The PDK used here is IHP SG13G2 with a modified .lib file: the timing, capacitance and power values were changed, while the .lef, .gds and wire RC files are unchanged. All results below are for the modified .lib, and differ from what the original PDK gives.

$ cat config.mk
export PLATFORM = ihp-sg13g2
export DESIGN_NAME = imem_loader_flat
export DESIGN_NICKNAME = d
export VERILOG_FILES = /design/src/rtl/imem_loader_if.sv /design/src/rtl/imem_loader.sv /design/src/flat_wrapper.sv
export SDC_FILE = /design/constraint.sdc
export NUM_CORES = 1
export LEC_CHECK = 0
export BUFFER_PORTS_ARGS = -buffer_cell sg13g2_buf_2
export CORE_ASPECT_RATIO = 0.8
export CORE_MARGIN = 18
export CORE_UTILIZATION = 53
export CTS_BUF_LIST = sg13g2_buf_4 sg13g2_buf_8
export CTS_CLUSTER_DIAMETER = 60
export DETAILED_ROUTE_END_ITERATION = 12
export GPL_TIMING_DRIVEN = 0
export LIB_FILES = /design/modified/sg13g2_stdcell_typ_1p20V_25C.lib
export PLACE_DENSITY_LB_ADDON = 0.25
export RECOVER_POWER = 100
export SLEW_MARGIN = 20
export SYNTH_ARGS = -nofsm -noshare
export SYNTH_HDL_FRONTEND = slang
export SYNTH_SLANG_ARGS = --single-unit
$ cat constraint.sdc
create_clock -name clka -period 1.3 [get_ports clka]
set_clock_uncertainty 0.2 [all_clocks]
set_input_delay 0.065 -clock clka [delete_from_list [all_inputs] [get_ports clka]]
set_output_delay 0.065 -clock clka [all_outputs]
set_load 0.005 [all_outputs]
$ cat src/rtl/imem_loader_if.sv
// rtl/imem_loader_if.sv - byte stream, instruction memory write port and status for imem_loader
interface imem_loader_if #(
  parameter int ADDR_W = 9
);
  logic              start;
  logic              rx_valid;
  logic [7:0]        rx_data;
  logic              rx_ready;
  logic              wea;
  logic [ADDR_W-1:0] addra;
  logic [31:0]       dina;
  logic              busy;
  logic              done;
  logic              error;
  logic [ADDR_W:0]   words_written;

  modport master (
    input  start, rx_valid, rx_data,
    output rx_ready, wea, addra, dina, busy, done, error, words_written
  );

  modport slave (
    output start, rx_valid, rx_data,
    input  rx_ready, wea, addra, dina, busy, done, error, words_written
  );
endinterface

$ cat src/rtl/imem_loader.sv
// rtl/imem_loader.sv - length-prefixed byte stream to instruction memory word writes
// Optional trailing XOR checksum byte enabled by IMEM_LOADER_CKSUM_EN.
module imem_loader #(
  parameter int ADDR_W = 9,
  parameter int DEPTH  = 512
) (
  input  logic          clka,
  input  logic          rsta,
  imem_loader_if.master bus
);

`ifdef IMEM_LOADER_CKSUM_EN
  typedef enum logic [2:0] {IDLE, LEN_LO, LEN_HI, DATA, CKSUM, DONE, ERROR} state_t;
`else
  typedef enum logic [2:0] {IDLE, LEN_LO, LEN_HI, DATA, DONE, ERROR} state_t;
`endif

  localparam logic [15:0] DEPTH_L = 16'(DEPTH);

  state_t      state;
  logic [15:0] len;
  logic [1:0]  byte_idx;
  logic [23:0] word_buf;
`ifdef IMEM_LOADER_CKSUM_EN
  logic [7:0]  cksum;
`endif

  logic        xfer;
  logic [15:0] full_len;
  logic [15:0] ww_next;
  logic        last_word;

  assign xfer      = bus.rx_valid & bus.rx_ready;
  assign full_len  = {bus.rx_data, len[7:0]};
  assign ww_next   = 16'(bus.words_written) + 16'd1;
  assign last_word = (ww_next == len);

  always_ff @(posedge clka) begin
    if (rsta) begin
      state             <= IDLE;
      len               <= '0;
      byte_idx          <= '0;
      word_buf          <= '0;
`ifdef IMEM_LOADER_CKSUM_EN
      cksum             <= '0;
`endif
      bus.rx_ready      <= 1'b0;
      bus.wea           <= 1'b0;
      bus.addra         <= '0;
      bus.dina          <= '0;
      bus.busy          <= 1'b0;
      bus.done          <= 1'b0;
      bus.error         <= 1'b0;
      bus.words_written <= '0;
    end else begin
      bus.wea <= 1'b0;
      case (state)
        IDLE, DONE, ERROR: begin
          if (bus.start) begin
            state             <= LEN_LO;
            byte_idx          <= '0;
`ifdef IMEM_LOADER_CKSUM_EN
            cksum             <= '0;
`endif
            bus.rx_ready      <= 1'b1;
            bus.busy          <= 1'b1;
            bus.done          <= 1'b0;
            bus.error         <= 1'b0;
            bus.words_written <= '0;
          end else if (state == DONE) begin
            // Entry from DATA leaves done low for the cycle carrying the final write.
            bus.done <= 1'b1;
            bus.busy <= 1'b0;
          end
        end

        LEN_LO: begin
          if (xfer) begin
            len[7:0] <= bus.rx_data;
            state    <= LEN_HI;
          end
        end

        LEN_HI: begin
          if (xfer) begin
            len[15:8] <= bus.rx_data;
            if (full_len == 16'd0) begin
`ifdef IMEM_LOADER_CKSUM_EN
              state        <= CKSUM;
`else
              state        <= DONE;
              bus.rx_ready <= 1'b0;
              bus.done     <= 1'b1;
              bus.busy     <= 1'b0;
`endif
            end else if (full_len > DEPTH_L) begin
              state        <= ERROR;
              bus.rx_ready <= 1'b0;
              bus.error    <= 1'b1;
              bus.busy     <= 1'b0;
            end else begin
              state <= DATA;
            end
          end
        end

        DATA: begin
          if (xfer) begin
            byte_idx <= byte_idx + 2'd1;
`ifdef IMEM_LOADER_CKSUM_EN
            cksum    <= cksum ^ bus.rx_data;
`endif
            case (byte_idx)
              2'd0: word_buf[7:0]   <= bus.rx_data;
              2'd1: word_buf[15:8]  <= bus.rx_data;
              2'd2: word_buf[23:16] <= bus.rx_data;
              default: begin
                bus.wea           <= 1'b1;
                bus.addra         <= bus.words_written[ADDR_W-1:0];
                bus.dina          <= {bus.rx_data, word_buf};
                bus.words_written <= ww_next[ADDR_W:0];
                if (last_word) begin
`ifdef IMEM_LOADER_CKSUM_EN
                  state        <= CKSUM;
`else
                  state        <= DONE;
                  bus.rx_ready <= 1'b0;
`endif
                end
              end
            endcase
          end
        end

`ifdef IMEM_LOADER_CKSUM_EN
        CKSUM: begin
          if (xfer) begin
            bus.rx_ready <= 1'b0;
            bus.busy     <= 1'b0;
            if (bus.rx_data == cksum) begin
              state    <= DONE;
              bus.done <= 1'b1;
            end else begin
              state     <= ERROR;
              bus.error <= 1'b1;
            end
          end
        end
`endif

        default: begin
          state        <= IDLE;
          bus.rx_ready <= 1'b0;
          bus.busy     <= 1'b0;
        end
      endcase
    end
  end

endmodule

$ cat src/flat_wrapper.sv
// flat-port wrapper written by rule: the top's interface ports become plain ports
module imem_loader_flat 
#(
  parameter int ADDR_W = 9,
  parameter int DEPTH  = 512
)
  (clka, rsta, bus_start, bus_rx_valid, bus_rx_data, bus_rx_ready, bus_wea, bus_addra, bus_dina, bus_busy, bus_done, bus_error, bus_words_written);
  imem_loader_if #(.ADDR_W(ADDR_W)) bus_i ();
  input  logic clka;
  input  logic rsta;
  input wire logic [$bits(bus_i.start)-1:0] bus_start;
  input wire logic [$bits(bus_i.rx_valid)-1:0] bus_rx_valid;
  input wire logic [$bits(bus_i.rx_data)-1:0] bus_rx_data;
  output wire logic [$bits(bus_i.rx_ready)-1:0] bus_rx_ready;
  output wire logic [$bits(bus_i.wea)-1:0] bus_wea;
  output wire logic [$bits(bus_i.addra)-1:0] bus_addra;
  output wire logic [$bits(bus_i.dina)-1:0] bus_dina;
  output wire logic [$bits(bus_i.busy)-1:0] bus_busy;
  output wire logic [$bits(bus_i.done)-1:0] bus_done;
  output wire logic [$bits(bus_i.error)-1:0] bus_error;
  output wire logic [$bits(bus_i.words_written)-1:0] bus_words_written;
  assign bus_i.start = bus_start;
  assign bus_i.rx_valid = bus_rx_valid;
  assign bus_i.rx_data = bus_rx_data;
  assign bus_rx_ready = bus_i.rx_ready;
  assign bus_wea = bus_i.wea;
  assign bus_addra = bus_i.addra;
  assign bus_dina = bus_i.dina;
  assign bus_busy = bus_i.busy;
  assign bus_done = bus_i.done;
  assign bus_error = bus_i.error;
  assign bus_words_written = bus_i.words_written;
  imem_loader #(.ADDR_W(ADDR_W), .DEPTH(DEPTH)) u_core (.clka(clka), .rsta(rsta), .bus(bus_i));
endmodule
$ cat ihp-sg13g2_excerpts/config.mk
# From ihp-sg13g2/config.mk (excerpt)
# A value set with ?= is a default, which the design's own settings replace.
export DONT_USE_CELLS += \
sg13g2_lgcp_1 \
sg13g2_sighold \
sg13g2_slgcp_1 \
sg13g2_dfrbp_2
export MIN_ROUTING_LAYER    ?= Metal2
export MAX_ROUTING_LAYER    ?= Metal5
$ cat ihp-sg13g2_excerpts/tech.lef
# From ihp-sg13g2/lef/sg13g2_tech.lef (excerpt)
LAYER Metal1
  TYPE ROUTING ;
  DIRECTION HORIZONTAL ;
  PITCH 0.42 ;
  WIDTH 0.16 ;
END Metal1
LAYER Metal2
  TYPE ROUTING ;
  DIRECTION VERTICAL ;
  PITCH 0.48 ;
  WIDTH 0.20 ;
END Metal2
LAYER Metal3
  TYPE ROUTING ;
  DIRECTION HORIZONTAL ;
  PITCH 0.42 ;
  WIDTH 0.20 ;
END Metal3
LAYER Metal4
  TYPE ROUTING ;
  DIRECTION VERTICAL ;
  PITCH 0.48 ;
  WIDTH 0.20 ;
END Metal4
LAYER Metal5
  TYPE ROUTING ;
  DIRECTION HORIZONTAL ;
  PITCH 0.42 ;
  WIDTH 0.20 ;
END Metal5
# From ihp-sg13g2/lef/sg13g2_stdcell.lef (excerpt)
SITE CoreSite
  CLASS CORE ;
  SIZE 0.48 BY 3.78 ;
END CoreSite
$ cat ihp-sg13g2_excerpts/setRC.tcl
# From ihp-sg13g2/setRC.tcl (excerpt)
# Resistance in kohm and capacitance in pF, per um of wire. Final timing uses extracted values instead.
set_layer_rc -layer Metal2 -resistance 2.53519E-03 -capacitance 1.69121E-04
set_layer_rc -layer Metal3 -resistance 1.54329E-03 -capacitance 1.82832E-04
set_layer_rc -layer Metal4 -resistance 6.31424E-04 -capacitance 1.66454E-04
set_layer_rc -layer Metal5 -resistance 6.84051E-04 -capacitance 8.57431E-05
set_wire_rc -signal -resistance 2.07259E-03 -capacitance 1.73072E-04
set_wire_rc -clock -resistance 2.48603E-03 -capacitance 1.44812E-04
$ cat ihp-sg13g2_excerpts/modified/cells.lib
/* Modified .lib (not the original IHP SG13G2 values) */
/* Excerpt of the modified library that the flow read. It holds, for a selection of cell families,
   the type with the most instances after synthesis (run 1). It also covers part of the worst setup
   path after layout (run 1). Delay tables are given for some arcs of that path, cut to the rows and
   columns near its slews and loads. Further tables are examples, with their first few index points
   only. Everything else is left out. */
/* /design/modified/sg13g2_stdcell_typ_1p20V_25C.lib (modified) */
library (sg13g2_stdcell_typ_1p20V_25C) {
  delay_model : table_lookup;
  capacitive_load_unit (1,pf);
  leakage_power_unit : "1pW";
  time_unit : "1ns";
  voltage_unit : "1V";
  nom_voltage : 1.2;
  power_lut_template (POWER_7x7ds1) {
    variable_1 : input_transition_time;
    variable_2 : total_output_net_capacitance;
  }
  lu_table_template (TIMING_DELAY_7x7ds1) {
    variable_1 : input_net_transition;
    variable_2 : total_output_net_capacitance;
  }
  power_lut_template (passive_POWER_7x1ds1) {
    variable_1 : input_transition_time;
  }
  cell (sg13g2_a21oi_1) {
    area : 9.072;
    cell_leakage_power : 53.8042;
    pin (Y) {
      direction : "output";
      function : "!((A1*A2)+B1)";
      max_capacitance : 0.3;
      internal_power () {
        related_pin : "B1";
        rise_power (POWER_7x7ds1) {
          index_1 ("0.0186, 0.0966");
          index_2 ("0.001, 0.0234, 0.039");
          values ( \
            "0.0019843, 0.00238021, 0.00234369", \
            "0.00193171, 0.00216001, 0.00220251" \
          );
        }
      }
    }
    pin (A1) {
      direction : "input";
      capacitance : 0.00367698;
    }
    pin (A2) {
      direction : "input";
      capacitance : 0.00372038;
    }
    pin (B1) {
      direction : "input";
      capacitance : 0.00351151;
    }
  }
  cell (sg13g2_a21oi_2) {
    area : 14.5152;
    pin (Y) {
      direction : "output";
      function : "!((A1*A2)+B1)";
      max_capacitance : 0.6;
      timing () {
        related_pin : "A1";
        timing_sense : negative_unate;
        timing_type : combinational;
        cell_rise (TIMING_DELAY_7x7ds1) {
          index_1 ("0.0186, 0.0966, 0.174");
          index_2 ("0.001, 0.0468");
          values ( \
            "0.0273211, 0.114253", \
            "0.0430707, 0.134972", \
            "0.0513533, 0.152333" \
          );
        }
      }
    }
    pin (A1) {
      direction : "input";
      capacitance : 0.00709191;
    }
    pin (A2) {
      direction : "input";
      capacitance : 0.00741794;
    }
    pin (B1) {
      direction : "input";
      capacitance : 0.00688093;
    }
  }
  cell (sg13g2_and4_1) {
    area : 14.5152;
    cell_leakage_power : 80.5118;
    pin (X) {
      direction : "output";
      function : "(A*B*C*D)";
      max_capacitance : 0.3;
      timing () {
        related_pin : "C";
        timing_sense : positive_unate;
        timing_type : combinational;
        cell_rise (TIMING_DELAY_7x7ds1) {
          index_1 ("0.0186, 0.0966");
          index_2 ("0.001, 0.0234");
          values ( \
            "0.161456, 0.260481", \
            "0.195142, 0.294512" \
          );
        }
      }
    }
    pin (A) {
      direction : "input";
      capacitance : 0.0030807;
    }
    pin (B) {
      direction : "input";
      capacitance : 0.00324453;
    }
    pin (C) {
      direction : "input";
      capacitance : 0.00323855;
    }
    pin (D) {
      direction : "input";
      capacitance : 0.00324889;
    }
  }
  cell (sg13g2_buf_1) {
    area : 7.2576;
    cell_leakage_power : 66.1902;
    pin (X) {
      direction : "output";
      function : "A";
      max_capacitance : 0.3;
      timing () {
        related_pin : "A";
        timing_sense : positive_unate;
        timing_type : combinational;
        cell_rise (TIMING_DELAY_7x7ds1) {
          index_1 ("0.0186, 0.0966");
          index_2 ("0.001, 0.0234, 0.039");
          values ( \
            "0.0342936, 0.0795673, 0.109635", \
            "0.0572523, 0.102967, 0.133084" \
          );
        }
      }
    }
    pin (A) {
      direction : "input";
      capacitance : 0.00210495;
    }
  }
  cell (sg13g2_dfrbpq_1) {
    area : 48.9888;
    cell_leakage_power : 403.308;
    pin (Q) {
      direction : "output";
      function : "IQ";
      max_capacitance : 0.3;
    }
    pin (CLK) {
      direction : "input";
      capacitance : 0.00335131;
      internal_power () {
        rise_power (passive_POWER_7x1ds1) {
          index_1 ("0.0186, 0.0966, 0.174");
          values ( \
            "0.0104945, 0.0101275, 0.0101526" \
          );
        }
      }
    }
    pin (D) {
      direction : "input";
      capacitance : 0.00171774;
    }
    pin (RESET_B) {
      direction : "input";
      capacitance : 0.00615486;
    }
    ff (IQ,IQN) {
      clear : "RESET_B'";
      clocked_on : "CLK";
      next_state : "D";
    }
  }
  cell (sg13g2_dfrbpq_2) {
    area : 50.8032;
    pin (Q) {
      direction : "output";
      function : "IQ";
      max_capacitance : 0.6;
      timing () {
        related_pin : "CLK";
        timing_sense : non_unate;
        timing_type : rising_edge;
        cell_rise (TIMING_DELAY_7x7ds1) {
          index_1 ("0.0186, 0.0966");
          index_2 ("0.001, 0.0468, 0.078");
          values ( \
            "0.105512, 0.150724, 0.178167", \
            "0.129168, 0.174375, 0.201796" \
          );
        }
      }
    }
    pin (CLK) {
      direction : "input";
      capacitance : 0.00336266;
    }
    pin (D) {
      direction : "input";
      capacitance : 0.00172217;
    }
    pin (RESET_B) {
      direction : "input";
      capacitance : 0.00620817;
    }
    ff (IQ,IQN) {
      clear : "RESET_B'";
      clocked_on : "CLK";
      next_state : "D";
    }
  }
  cell (sg13g2_inv_1) {
    area : 5.4432;
    cell_leakage_power : 47.2524;
    pin (Y) {
      direction : "output";
      function : "!(A)";
      max_capacitance : 0.3;
      timing () {
        related_pin : "A";
        timing_sense : negative_unate;
        timing_type : combinational;
        cell_rise (TIMING_DELAY_7x7ds1) {
          index_1 ("0.0186, 0.0966, 0.174");
          index_2 ("0.001, 0.0234, 0.039");
          values ( \
            "0.0154235, 0.0636727, 0.0961028", \
            "0.0298751, 0.0955342, 0.129256", \
            "0.0370945, 0.120773, 0.158428" \
          );
        }
      }
    }
    pin (A) {
      direction : "input";
      capacitance : 0.00381371;
    }
  }
  cell (sg13g2_mux2_1) {
    area : 18.144;
    cell_leakage_power : 174.901;
    pin (X) {
      direction : "output";
      function : "(!S*A0)+(S*A1)";
      max_capacitance : 0.3;
      timing () {
        related_pin : "A0";
        timing_sense : positive_unate;
        timing_type : combinational;
        cell_rise (TIMING_DELAY_7x7ds1) {
          index_1 ("0.0186, 0.0966, 0.174");
          index_2 ("0.001, 0.0234");
          values ( \
            "0.0692086, 0.131073", \
            "0.100319, 0.162475", \
            "0.121489, 0.184428" \
          );
        }
      }
    }
    pin (A0) {
      direction : "input";
      capacitance : 0.0030308;
    }
    pin (A1) {
      direction : "input";
      capacitance : 0.00314422;
    }
    pin (S) {
      direction : "input";
      capacitance : 0.00550484;
    }
  }
  cell (sg13g2_nand2_1) {
    area : 7.2576;
    cell_leakage_power : 37.373;
    pin (Y) {
      direction : "output";
      function : "!(A*B)";
      max_capacitance : 0.3;
      timing () {
        related_pin : "A";
        timing_sense : negative_unate;
        timing_type : combinational;
        cell_rise (TIMING_DELAY_7x7ds1) {
          index_1 ("0.0186, 0.0966, 0.174");
          index_2 ("0.001, 0.0234, 0.039");
          values ( \
            "0.0161298, 0.0616708, 0.0923682", \
            "0.031031, 0.0919542, 0.123747", \
            "0.0384673, 0.115949, 0.151538" \
          );
        }
      }
      internal_power () {
        related_pin : "B";
        rise_power (POWER_7x7ds1) {
          index_1 ("0.0186, 0.0966");
          index_2 ("0.001, 0.0234, 0.039");
          values ( \
            "0.00164961, 0.00177438, 0.00175351", \
            "0.0015206, 0.00165926, 0.00166365" \
          );
        }
      }
    }
    pin (A) {
      direction : "input";
      capacitance : 0.00277049;
    }
    pin (B) {
      direction : "input";
      capacitance : 0.002859;
    }
  }
  cell (sg13g2_nor2_1) {
    area : 7.2576;
    cell_leakage_power : 38.1448;
    pin (Y) {
      direction : "output";
      function : "!(A+B)";
      max_capacitance : 0.3;
      timing () {
        related_pin : "A";
        timing_sense : negative_unate;
        timing_type : combinational;
        cell_rise (TIMING_DELAY_7x7ds1) {
          index_1 ("0.0186, 0.0966, 0.174");
          index_2 ("0.001, 0.0234, 0.039");
          values ( \
            "0.0432063, 0.178105, 0.270577", \
            "0.0675789, 0.210161, 0.302945", \
            "0.080822, 0.238132, 0.332099" \
          );
        }
      }
    }
    pin (A) {
      direction : "input";
      capacitance : 0.00334475;
    }
    pin (B) {
      direction : "input";
      capacitance : 0.00321097;
    }
  }
  cell (sg13g2_o21ai_1) {
    area : 9.072;
    cell_leakage_power : 75.984;
    pin (Y) {
      direction : "output";
      function : "!((A1+A2)*B1)";
      max_capacitance : 0.3;
      timing () {
        related_pin : "A2";
        timing_sense : negative_unate;
        timing_type : combinational;
        cell_fall (TIMING_DELAY_7x7ds1) {
          index_1 ("0.0186, 0.0966, 0.174");
          index_2 ("0.001, 0.0234");
          values ( \
            "0.0393224, 0.133673", \
            "0.0625656, 0.168741", \
            "0.0752713, 0.197652" \
          );
        }
      }
    }
    pin (A1) {
      direction : "input";
      capacitance : 0.00448416;
    }
    pin (A2) {
      direction : "input";
      capacitance : 0.004443;
    }
    pin (B1) {
      direction : "input";
      capacitance : 0.00426881;
    }
  }
  cell (sg13g2_or4_1) {
    area : 14.5152;
    cell_leakage_power : 107.975;
    pin (X) {
      direction : "output";
      function : "(A+B+C+D)";
      max_capacitance : 0.3;
      timing () {
        related_pin : "A";
        timing_sense : positive_unate;
        timing_type : combinational;
        cell_rise (TIMING_DELAY_7x7ds1) {
          index_1 ("0.0186, 0.0966, 0.174");
          index_2 ("0.001, 0.0234");
          values ( \
            "0.060795, 0.123472", \
            "0.099567, 0.162106", \
            "0.126359, 0.19001" \
          );
        }
      }
    }
    pin (A) {
      direction : "input";
      capacitance : 0.002769;
    }
    pin (B) {
      direction : "input";
      capacitance : 0.00267195;
    }
    pin (C) {
      direction : "input";
      capacitance : 0.0026369;
    }
    pin (D) {
      direction : "input";
      capacitance : 0.00254905;
    }
  }
  cell (sg13g2_tiehi) {
    area : 7.2576;
    cell_leakage_power : 37.743;
    pin (L_HI) {
      direction : "output";
      function : "1";
    }
  }
  cell (sg13g2_xnor2_1) {
    area : 14.5152;
    cell_leakage_power : 97.3835;
    pin (Y) {
      direction : "output";
      function : "!(A^B)";
      max_capacitance : 0.3;
      timing () {
        related_pin : "A";
        timing_sense : non_unate;
        timing_type : combinational;
        cell_rise (TIMING_DELAY_7x7ds1) {
          index_1 ("0.0186, 0.0966");
          index_2 ("0.001, 0.0234");
          values ( \
            "0.0543961, 0.186415", \
            "0.0819378, 0.218583" \
          );
        }
      }
    }
    pin (A) {
      direction : "input";
      capacitance : 0.00624019;
    }
    pin (B) {
      direction : "input";
      capacitance : 0.00564802;
    }
  }
}
(results with the modified .lib)
=== Use of the excerpt's cells after synthesis (run 1) ===
{| class="wikitable"
|+ Instances and area
! cell !! number !! area (um2)
|-
| nand2_1 || 163 || 1,183.0
|-
| dfrbpq_1 || 101 || 4,947.9
|-
| a21oi_1 || 96 || 870.9
|-
| buf_1 || 38 || 275.8
|-
| o21ai_1 || 21 || 190.5
|-
| nor2_1 || 13 || 94.3
|-
| inv_1 || 10 || 54.4
|-
| xnor2_1 || 9 || 130.6
|-
| and4_1 || 5 || 72.6
|-
| mux2_1 || 2 || 36.3
|-
| or4_1 || 2 || 29.0
|-
| a21oi_2 || 1 || 14.5
|-
| tiehi || 1 || 7.3
|-
| types not in the excerpt (22) || 107 || 1,269.9
|-
| total || 569 || 9,177.0
|}

=== Worst setup path after layout (run 1), arc by arc ===
Extracted parasitics: loads include the wires, and delays are computed at the effective capacitance, not at the whole load.

* Kind: reg2reg
* Clock arrival at the launching flip-flop: 0.1452 ns

{| class="wikitable"
|+ Arc by arc
! cell !! arc !! edge in and out !! input wire delay (ns) !! input slew (ns) !! load capacitance (pF) !! cell delay (ns)
|-
| dfrbpq_2 || CLK -> Q || rise -> rise || 0.0000 || 0.0228 || 0.0130 || 0.1185
|-
| buf_8 || A -> X || rise -> rise || 0.0001 || 0.0251 || 0.0348 || 0.0496
|-
| and4_1 || C -> X || rise -> rise || 0.0008 || 0.0207 || 0.0088 || 0.1969
|-
| buf_8 || A -> X || rise -> rise || 0.0001 || 0.0701 || 0.0241 || 0.0620
|-
| and4_1 || C -> X || rise -> rise || 0.0002 || 0.0188 || 0.0067 || 0.1866
|-
| o21ai_1 || A2 -> Y || rise -> fall || 0.0001 || 0.0619 || 0.0047 || 0.0688
|-
| and4_1 || A -> X || fall -> fall || 0.0000 || 0.0468 || 0.0103 || 0.1194
|-
| a21oi_2 || A1 -> Y || fall -> rise || 0.0001 || 0.0529 || 0.0310 || 0.0922
|-
| buf_1 || A -> X || rise -> rise || 0.0007 || 0.0965 || 0.0065 || 0.0685
|-
| o21ai_1 || A1 -> Y || rise -> fall || 0.0001 || 0.0262 || 0.0046 || 0.0643
|-
| a21oi_1 || A2 -> Y || fall -> rise || 0.0000 || 0.0463 || 0.0062 || 0.0612
|}

* Arrival: 1.2355 ns
* Data required time: 1.1642 ns
* Slack: -0.0712 ns

(results with the modified .lib)
==> out/qor.yml, run 1 <==
grt:
  grtUsageTotal: 0.107
  antenna_found_initial: 0
  grtUsagemetal2: 0.280
  gr-total-overflow: 0
  grt_max_degree: 17
  grt-busiest-layer: "Metal2"
  metal3_usage: 0.159
  grt_pass1_vias: 5028
  use_metal4: 0.00447
  grt_pass1_wl_mm: 34.6
setup_path:
  critPathKind: "register to register"
  path_max_fanout: 7
  arrival_ns: 1.24
  start_kind: "register"
  critPathSlowestCell: "and4_1"
  crit_chain: "buf_8 > and4_1 > buf_8 > and4_1 > o21ai_1 > and4_1 > a21oi_2 > buf_1 > o21ai_1 > a21oi_1"
  cp_slowest_stage_delay_ns: 0.20
  cp_common_cell: "and4_1"
  crit_path_end_kind: "register"
  critical_path_required_ns: 1.16
yosys:
  ys_ff_latch: 101
  ys_types: 35
  yosysSeqAreaShare: 0.539
  synthDominantCellAreaShare: 0.539
  netlist_area_mm2: 0.00918
  synthFlopType: "dfrbpq_1"
  yosysTopAreaCell: "dfrbpq_1"
  synth_common_cells: "163 x nand2_1, 101 x dfrbpq_1, 96 x a21oi_1"
  syn_inst: 569
  synth.most_common_cell: "nand2_1"
  yosysWarnings: 1
  postSynthAreaPerCell_um2: 16.1
  synthTopCellsByArea: "dfrbpq_1 54%, nand2_1 13%, a21oi_1 9.5%"
run_status:
  status: "finished, violations left"
  violations: "hold timing, fanout limit, setup timing"
drt:
  post_drt_wl_per_cell_um: 24.9
  drt_first_pass_iters: 5
  vias_per_cell: 5.66
  drcViolationCount: 0
  via_count: 5079
  wirelength_mm: 22.4
  drt-initial-drc-count: 343
  drtAntennaViolNets: 0
sta:
  worst_slack_ns: -0.0713
  max_slew_margin: 0.899
  fin_crit_ns: 1.37
  finalMaxSlewViolations: 0
  setup_viol: 4
  hold_ws_ns: -0.00178
  rsz0062_at_grt: "true"
  max_clock_freq_mhz: 729
  worst_pin_slew_ns: 0.253
  finalCritPeriodShare: 1.05
  finalHoldViolCount: 1
  fanout_violations: 1
floorplan:
  die_width_um: 183
  initial_utilization: 0.551
  tap-cell-count: 0
  num_rows: 30
  dieHeight_um: 154
  ioPinCount: 68
  dieArea_mm2: 0.0281
  core_area_mm2: 0.0167
pwr:
  intPower_mw: 5.80
  clockPowerShare: 0.310
  pwr-share-comb: 0.118
  p_sw_mw: 1.47
  vdd_drop_max_mv: 14.2
  switching_share: 0.202
  seqPwrFrac: 0.572
  p_per_area_mw_per_mm2: 566
  p_leak_nw: 212
finish:
  diodes: 0
  area_growth_pct: 39.8
  nets: 900
  num-fill-cells: 697
  seq_area_mm2: 0.00496
  final_cell_area_mm2: 0.0128
  multi_input_area_mm2: 0.00365
  drive_gt1_frac: 0.104
clock_network:
  cts.path.max_buffers: 2
  cts_max_level: 4
  clock_latency_ns: 0.15
  cts_sinks: 101
  cts-root-buf: "buf_8"
  cts_tree: "done"
  cts_made_buffers: 17
  clk_pin_slew_ns: 0.02
min_path:
  hp-class: "register to register"
placed_design:
  place_ws_ns: -0.240
  gp_congestion: 0.489
  io_buffers: 58
  dp_hpwl_mm: 14.3
  dpl_cell_area_mm2: 0.0107
job:
  maxCapViolations: 0
## cell type report
cell class | count | area share
flip-flops and latches | 101 | 0.387
multi-input cells | 402 | 0.284
repair buffers | 203 | 0.183
tie cells | 101 | 0.0572
clock buffers | 28 | 0.0437
plain buffers | 51 | 0.0403
inverters | 11 | 0.00509
## cells in the final DEF (no fill, tap or decap), types with 5 or more instances in the layout
| cell type | instances |
|---|---|
| a21oi_1 | 96 |
| a22oi_1 | 5 |
| and4_1 | 5 |
| buf_1 | 138 |
| buf_2 | 20 |
| buf_4 | 15 |
| buf_8 | 29 |
| dfrbpq_1 | 94 |
| dfrbpq_2 | 7 |
| dlygate4sd3_1 | 79 |
| inv_1 | 10 |
| nand2_1 | 162 |
| nand2b_1 | 26 |
| nand3_1 | 7 |
| nand4_1 | 7 |
| nor2_1 | 10 |
| nor2_2 | 6 |
| nor3_2 | 8 |
| o21ai_1 | 21 |
| tiehi | 101 |
| xnor2_1 | 9 |
| xor2_1 | 6 |
## sequential cells by signal, summed over array words and instances, names as in the netlist
name	cells
u_core.bus.addra	9
u_core.bus.busy	1
u_core.bus.dina	32
u_core.bus.done	1
u_core.bus.error	1
u_core.bus.rx_ready	1
u_core.bus.wea	1
u_core.bus.words_written	10
u_core.byte_idx	2
u_core.len	16
u_core.state	3
u_core.word_buf	24
## per-layer routing
metal / up-vias / wire (µm)
Metal5: - / 32
Metal4: 7 / 1270
Metal3: 226 / 9350
Metal2: 2339 / 11700
Metal1: 2507 / -
## cells by family after synthesis
group / after synthesis / synth area share
buf+inv: 65 / 0.0678
other cells: 1 / 0.000791
compound gates: 130 / 0.133
mux: 2 / 0.00395
xor+xnor: 15 / 0.0237
flops: 101 / 0.539
simple gates: 255 / 0.231
## worst max-delay path: cells and delay by family (launching register included)
kind | cells | cell delay [ns]
AOI/OAI and AO/OA | 4 | 0.28
and+or+nand+nor | 3 | 0.51
DFF | 1 | 0.12
buffers and inverters | 3 | 0.18
## worst paths after layout
kind                                                  start             endpoint  slack, ns  depth (start not counted)
worst max-delay path            u_core.bus.words_written[2]  u_core.bus.rx_ready      -0.07                         10
worst min-delay path                    u_core.bus.dina[25]  u_core.bus.dina[25]     -0.002                          2
worst min register to register          u_core.bus.dina[25]  u_core.bus.dina[25]     -0.002                          2
worst max register to register  u_core.bus.words_written[2]  u_core.bus.rx_ready      -0.07                         10
## repair_timing
action | in CTS | in global routing
setup endpoints to repair | 62 | 66
endpoints found under the hold margin | 82 | 0
gates resized for setup | 25 | 23
hold buffers | 79 | 0
setup buffers | 12 | 21
pin swaps | 16 | 20
## power by group through the flow
| stage | Sequential (mW) | Clock (mW) | Combinational (mW) |
|---|---|---|---|
| 2_1_floorplan | 4.17 | 0 | 0.514 |
| 3_3_place_gp | 4.18 | 0 | 0.654 |
| 3_5_place_dp | 4.18 | 0 | 0.698 |
| 4_1_cts | 4.15 | 2.25 | 0.756 |
| 5_1_grt | 4.16 | 2.39 | 0.932 |
| 6_report | 4.15 | 2.25 | 0.861 |
## per-stage QoR
step | total power, mW | std cells | TNS [ns] | util
after detailed placement | 4.88 | 760 | -4.63 | 0.641
after floorplan | 4.69 | 669 | 0 | -
after global routing | 7.48 | 897 | -0.493 | 0.770
after CTS | 7.16 | 876 | -0.379 | 0.760
final | 7.27 | 897 | -0.221 | 0.770
after global placement | 4.83 | 727 | -0.298 | 0.626
No activity file was read; power rests on OpenSTA's default activity.
==> inputs of run 2 (changes only) <==
- CELL_PAD_IN_SITES_DETAIL_PLACEMENT: default -> 0
- CELL_PAD_IN_SITES_GLOBAL_PLACEMENT: default -> 1
- CORE_UTILIZATION: 53 -> 43
- TNS_END_PERCENT: default -> 50
(results with the modified .lib)
==> out/qor.yml, run 2 (synthesized netlist as in run 1, its figures left out) <==
sta:
  fanout_violations: 1
  finalCritPeriodShare: 1.03
  finalHoldViolCount: 4
  hold_ws_ns: -0.00558
  fin_crit_ns: 1.34
  finalMaxSlewViolations: 0
  worst_pin_slew_ns: 0.372
  worst_slack_ns: -0.0375
  max_slew_margin: 0.852
  setup_viol: 15
  rsz0062_at_grt: "true"
  max_clock_freq_mhz: 748
min_path:
  holdPathStages: 2
  hp-class: "register to register"
pwr:
  switching_share: 0.196
  p_leak_nw: 370
  p_per_area_mw_per_mm2: 564
  vdd_drop_max_mv: 9.95
  p_sw_mw: 1.42
  intPower_mw: 5.80
  seqPwrFrac: 0.575
  power_mw: 7.22
  pwr-share-comb: 0.118
  clockPowerShare: 0.307
finish:
  multi_input_area_mm2: 0.00362
  final_common_cell: "nand2_1"
  area_growth_pct: 39.5
  top_regs: "u_core.bus.dina: 32 flops, u_core.word_buf: 24 flops, u_core.len: 16 flops"
  final_cell_mix: "162 x nand2_1, 150 x buf_1, 101 x tiehi, 95 x a21oi_1, 93 x dfrbpq_1"
  final_cell_area_mm2: 0.0128
  largest_reg_flops: 32
  fin_cells: 908
  nets: 911
  regMostFlops: "u_core.bus.dina"
  num-fill-cells: 1147
  diodes: 0
  drive_gt1_frac: 0.0980
  seq_area_mm2: 0.00496
grt:
  grt_max_degree: 17
  grtUsageTotal: 0.0858
  gr-total-overflow: 0
  antenna_found_initial: 0
  grt_pass1_vias: 4967
  grt_pass1_wl_mm: 32.9
setup_path:
  critical-path-top-delay-family: "simple AND/OR/NAND/NOR gates"
  crit_path_end_kind: "register"
  critPathKind: "register to register"
  cp_slowest_stage_delay_ns: 0.24
  crit_chain: "buf_8 > and4_1 > buf_2 > nand4_1 > o21ai_1 > and4_1 > a21oi_2 > buf_2 > or3_1 > a21oi_1"
  path_max_fanout: 4
  critPathSlowestCell: "and4_1"
  r2r_cells: 10
  start_kind: "register"
  crit_cells: 10
  critical_path_required_ns: 1.17
  crit_buf_inv: 3
  arrival_ns: 1.21
floorplan:
  dieHeight_um: 167
  core_area_mm2: 0.0209
  ioPinCount: 68
  dieArea_mm2: 0.0332
  initial_utilization: 0.439
  num_rows: 34
  tap-cell-count: 0
  die_width_um: 199
placed_design:
  place_inst: 760
  dpl_cell_area_mm2: 0.0107
  gp_congestion: 0.507
  dp_hpwl_mm: 15.0
  io_buffers: 58
clock_network:
  cts_max_level: 4
  cts_sinks: 101
  cts_made_buffers: 17
  clk_pin_slew_ns: 0.02
  cts_tree: "done"
  cts.path.max_buffers: 2
  clock_latency_ns: 0.15
  cts-root-buf: "buf_8"
drt:
  drt_first_pass_iters: 4
  drt-initial-drc-count: 216
  drcViolationCount: 0
  wl_metal2_mm: 10.8
  via_count: 4827
  routed-wl-metal4_um: 564
  wirelength_mm: 21.1
  drtAntennaViolNets: 0
  top_layer: "Metal4"
  vias_per_cell: 5.32
  post_drt_wl_per_cell_um: 23.2
  wl_metal3_mm: 9.78
run_status:
  status: "finished, violations left"
  violations: "hold timing, fanout limit, setup timing"
job:
  maxCapViolations: 0
run 2: per-layer routing:
| metal | vias up | track usage |
|---|---|---|
| Metal5 | - | 0 |
| Metal4 | 0 | 0.00197 |
| Metal3 | 95 | 0.146 |
| Metal2 | 2200 | 0.200 |
| Metal1 | 2532 | - |
run 2: per-stage QoR:
step	TNS, ns	hold WS (ns)	setup WS (ns)	util
floorplan	0	-0.0395	0.00991	-
global placement	-0.361	-0.0232	-0.0927	0.499
detailed placement	-3.61	-0.0224	-0.258	0.510
CTS	-0.492	0.000209	-0.0871	0.606
global route	-1.98	0.00615	-0.127	0.612
finish	-0.298	-0.00558	-0.0375	0.612
run 2: layout make-up:
cell class                      count  share of cell area
Buffer                             49              0.0344
Timing Repair Buffer              216               0.189
Inverter                           11             0.00510
Tie cell                          101              0.0573
Multi-Input combinational cell    402               0.283
Sequential cell                   101               0.388
Clock buffer                       28              0.0438
run 2: repair_timing:
| item | 4_1_cts | 5_1_grt |
|---|---|---|
| pin swaps | 18 | 17 |
| setup endpoints to repair | 63 | 50 |
| gates resized for setup | 24 | 20 |
| endpoints found under the hold margin | 83 | 0 |
| setup buffers | 19 | 32 |
| hold buffers | 78 | 0 |
run 2: worst paths after layout:
path	from	endpoint	slack, ns
setup / recovery	u_core.bus.words_written[4]	u_core.state[2]	-0.04
hold / removal	u_core.bus.dina[7]	u_core.bus.dina[7]	-0.006
setup reg to reg	u_core.bus.words_written[4]	u_core.state[2]	-0.04
hold reg to reg	u_core.bus.dina[7]	u_core.bus.dina[7]	-0.006
run 2: tightest hold or removal path, stage by stage (launching register included):
cell and delay [ns]:
dfrbpq_1 0.11, nand2_1 0.03, a21oi_1 0.04
run 2: power groups by stage:
stage / Combinational [mW] / Clock [mW] / Sequential (mW)
final: 0.852 / 2.21 / 4.15
after global routing: 0.932 / 2.38 / 4.16
after CTS: 0.798 / 2.25 / 4.15
after detailed placement: 0.710 / 0 / 4.18
after global placement: 0.667 / 0 / 4.18
after floorplan: 0.514 / 0 / 4.17
==> inputs of run 3 (changes only) <==
- CAP_MARGIN: default -> 10
- CORE_UTILIZATION: 43 -> 42
- CTS_BUF_LIST: sg13g2_buf_4 sg13g2_buf_8 -> default
(results with the modified .lib)
==> out/qor.yml, run 3 (synthesized netlist as in run 1, its figures left out) <==
setup_path:
  crit_path_end_kind: "register"
  critPathSlowestCell: "and4_1"
  start_kind: "register"
  rrSetupSlack_ns: -0.08
  critPathKind: "register to register"
  r2r-start: "u_core.bus.words_written[0]"
  path_max_fanout: 5
  crit_chain: "buf_1 > and4_1 > buf_8 > nand4_1 > o21ai_1 > and4_1 > a21oi_2 > buf_1 > nor4_2 > nor3_2"
  arrival_ns: 1.29
  cp_slowest_stage_delay_ns: 0.25
  critical_path_required_ns: 1.21
  r2r_cells: 10
  worstReg2RegEnd: "u_core.state[0]"
finish:
  final_util: 0.619
  top_regs: "u_core.bus.dina: 32 flops, u_core.word_buf: 24 flops, u_core.len: 16 flops"
  multi_input_area_mm2: 0.00364
  num-fill-cells: 1153
  diodes: 0
  regMostFlops: "u_core.bus.dina"
  nets: 888
  fin_cells: 885
  drive_gt1_frac: 0.108
  final_cell_area_mm2: 0.0131
  seq_area_mm2: 0.00496
  final_cell_mix: "161 x nand2_1, 124 x buf_1, 101 x tiehi, 96 x a21oi_1, 95 x dfrbpq_1"
  final_common_cell: "nand2_1"
  largest_reg_flops: 32
  area_growth_pct: 42.7
grt:
  grt_pass1_wl_mm: 32.9
  grt_max_degree: 17
  grt_pass1_vias: 5034
  antenna_found_initial: 0
  gr-total-overflow: 0
  grtUsageTotal: 0.0846
drt:
  wl_metal2_mm: 10.7
  vias_per_cell: 5.33
  drt-initial-drc-count: 236
  drt_first_pass_iters: 4
  routed-wl-metal4_um: 498
  drcViolationCount: 0
  post_drt_wl_per_cell_um: 23.6
  drtAntennaViolNets: 0
  top_layer: "Metal4"
  wl_metal3_mm: 9.64
  via_count: 4715
  wirelength_mm: 20.9
clock_network:
  clock_latency_ns: 0.19
  cts.path.max_buffers: 2
  cts_made_buffers: 17
  cts_max_level: 4
  clk_pin_slew_ns: 0.02
  cts-root-buf: "buf_8"
  cts_tree: "done"
  cts_sinks: 101
min_path:
  hp-class: "register to register"
  worstHoldStart: "u_core.bus.addra[3]"
  whs_endpoint: "u_core.bus.addra[3]"
  holdPathStages: 2
floorplan:
  initial_utilization: 0.434
  die_width_um: 201
  core_area_mm2: 0.0212
  dieArea_mm2: 0.0339
  num_rows: 34
  ioPinCount: 68
  dieHeight_um: 168
  tap-cell-count: 0
sta:
  fin_crit_ns: 1.38
  rsz0062_at_grt: "true"
  max_slew_margin: 0.842
  max_clock_freq_mhz: 722
  finalMaxSlewViolations: 0
  hold_ws_ns: -0.00276
  worst_slack_ns: -0.0842
  finalCritPeriodShare: 1.06
  setup_viol: 11
  fanout_violations: 1
  finalHoldViolCount: 7
  worst_pin_slew_ns: 0.396
pwr:
  p_per_area_mw_per_mm2: 631
  p_leak_nw: 375
  vdd_drop_max_mv: 23.1
placed_design:
  place_ws_ns: -0.257
  place_inst: 760
  gp_congestion: 0.479
  io_buffers: 58
  dp_hpwl_mm: 14.7
  dpl_cell_area_mm2: 0.0107
job:
  maxCapViolations: 0
run_status:
  status: "finished, violations left"
  violations: "hold timing, fanout limit, setup timing"
[run 3: worst max path at each step]
stage | startpoint | endpoint | slack, ns | cells after the start
after floorplan | u_core.bus.words_written[3] | u_core.state[2] | 0.01 | 9
after global placement | u_core.bus.words_written[3] | u_core.state[2] | -0.11 | 9
after detailed placement | u_core.bus.words_written[1] | u_core.state[2] | -0.26 | 10
after CTS | u_core.bus.words_written[3] | u_core.state[2] | -0.09 | 9
after global routing | u_core.bus.words_written[0] | u_core.state[2] | -0.17 | 10
final | u_core.bus.words_written[0] | u_core.state[0] | -0.08 | 10
[run 3: routing by layer]
| layer | track usage | vias up |
|---|---|---|
| Metal2 | 0.198 | 2123 |
| Metal4 | 0.00270 | 0 |
| Metal1 | - | 2484 |
| Metal5 | 0 | - |
| Metal3 | 0.142 | 108 |
[run 3: through the flow]
step	power, mW	TNS (ns)
after floorplan	4.69	0
after global placement	4.85	-0.432
after detailed placement	4.89	-2.43
after CTS	8.25	-0.359
after global routing	8.51	-1.50
final	8.26	-0.518
[run 3: layout make-up]
cell class / count / area share
flip-flops and latches: 101 / 0.379
inverters: 11 / 0.00499
multi-input cells: 402 / 0.278
clock buffers: 28 / 0.0694
plain buffers: 50 / 0.0374
repair buffers: 192 / 0.176
tie cells: 101 / 0.0560
[run 3: critical path, delay by kind of cell, from the launching register on]
family	cells	cell delay, ns
buf+inv	3	0.17
flops	1	0.12
simple gates	5	0.68
compound gates	2	0.13
[run 3: what timing repair did]
item	4_1_cts	5_1_grt
gates cloned	0	0
hold buffers	76	0
hold endpoints to repair	86	0
endpoints found under the setup margin	42	42
setup buffers	8	17
pin swaps	15	17
resized for setup	17	26
[run 3: where the power goes]
| part | switching, mW | internal, mW |
|---|---|---|
| clock network | 1.00 | 2.28 |
| registers | 0.0300 | 4.13 |
| logic | 0.517 | 0.302 |
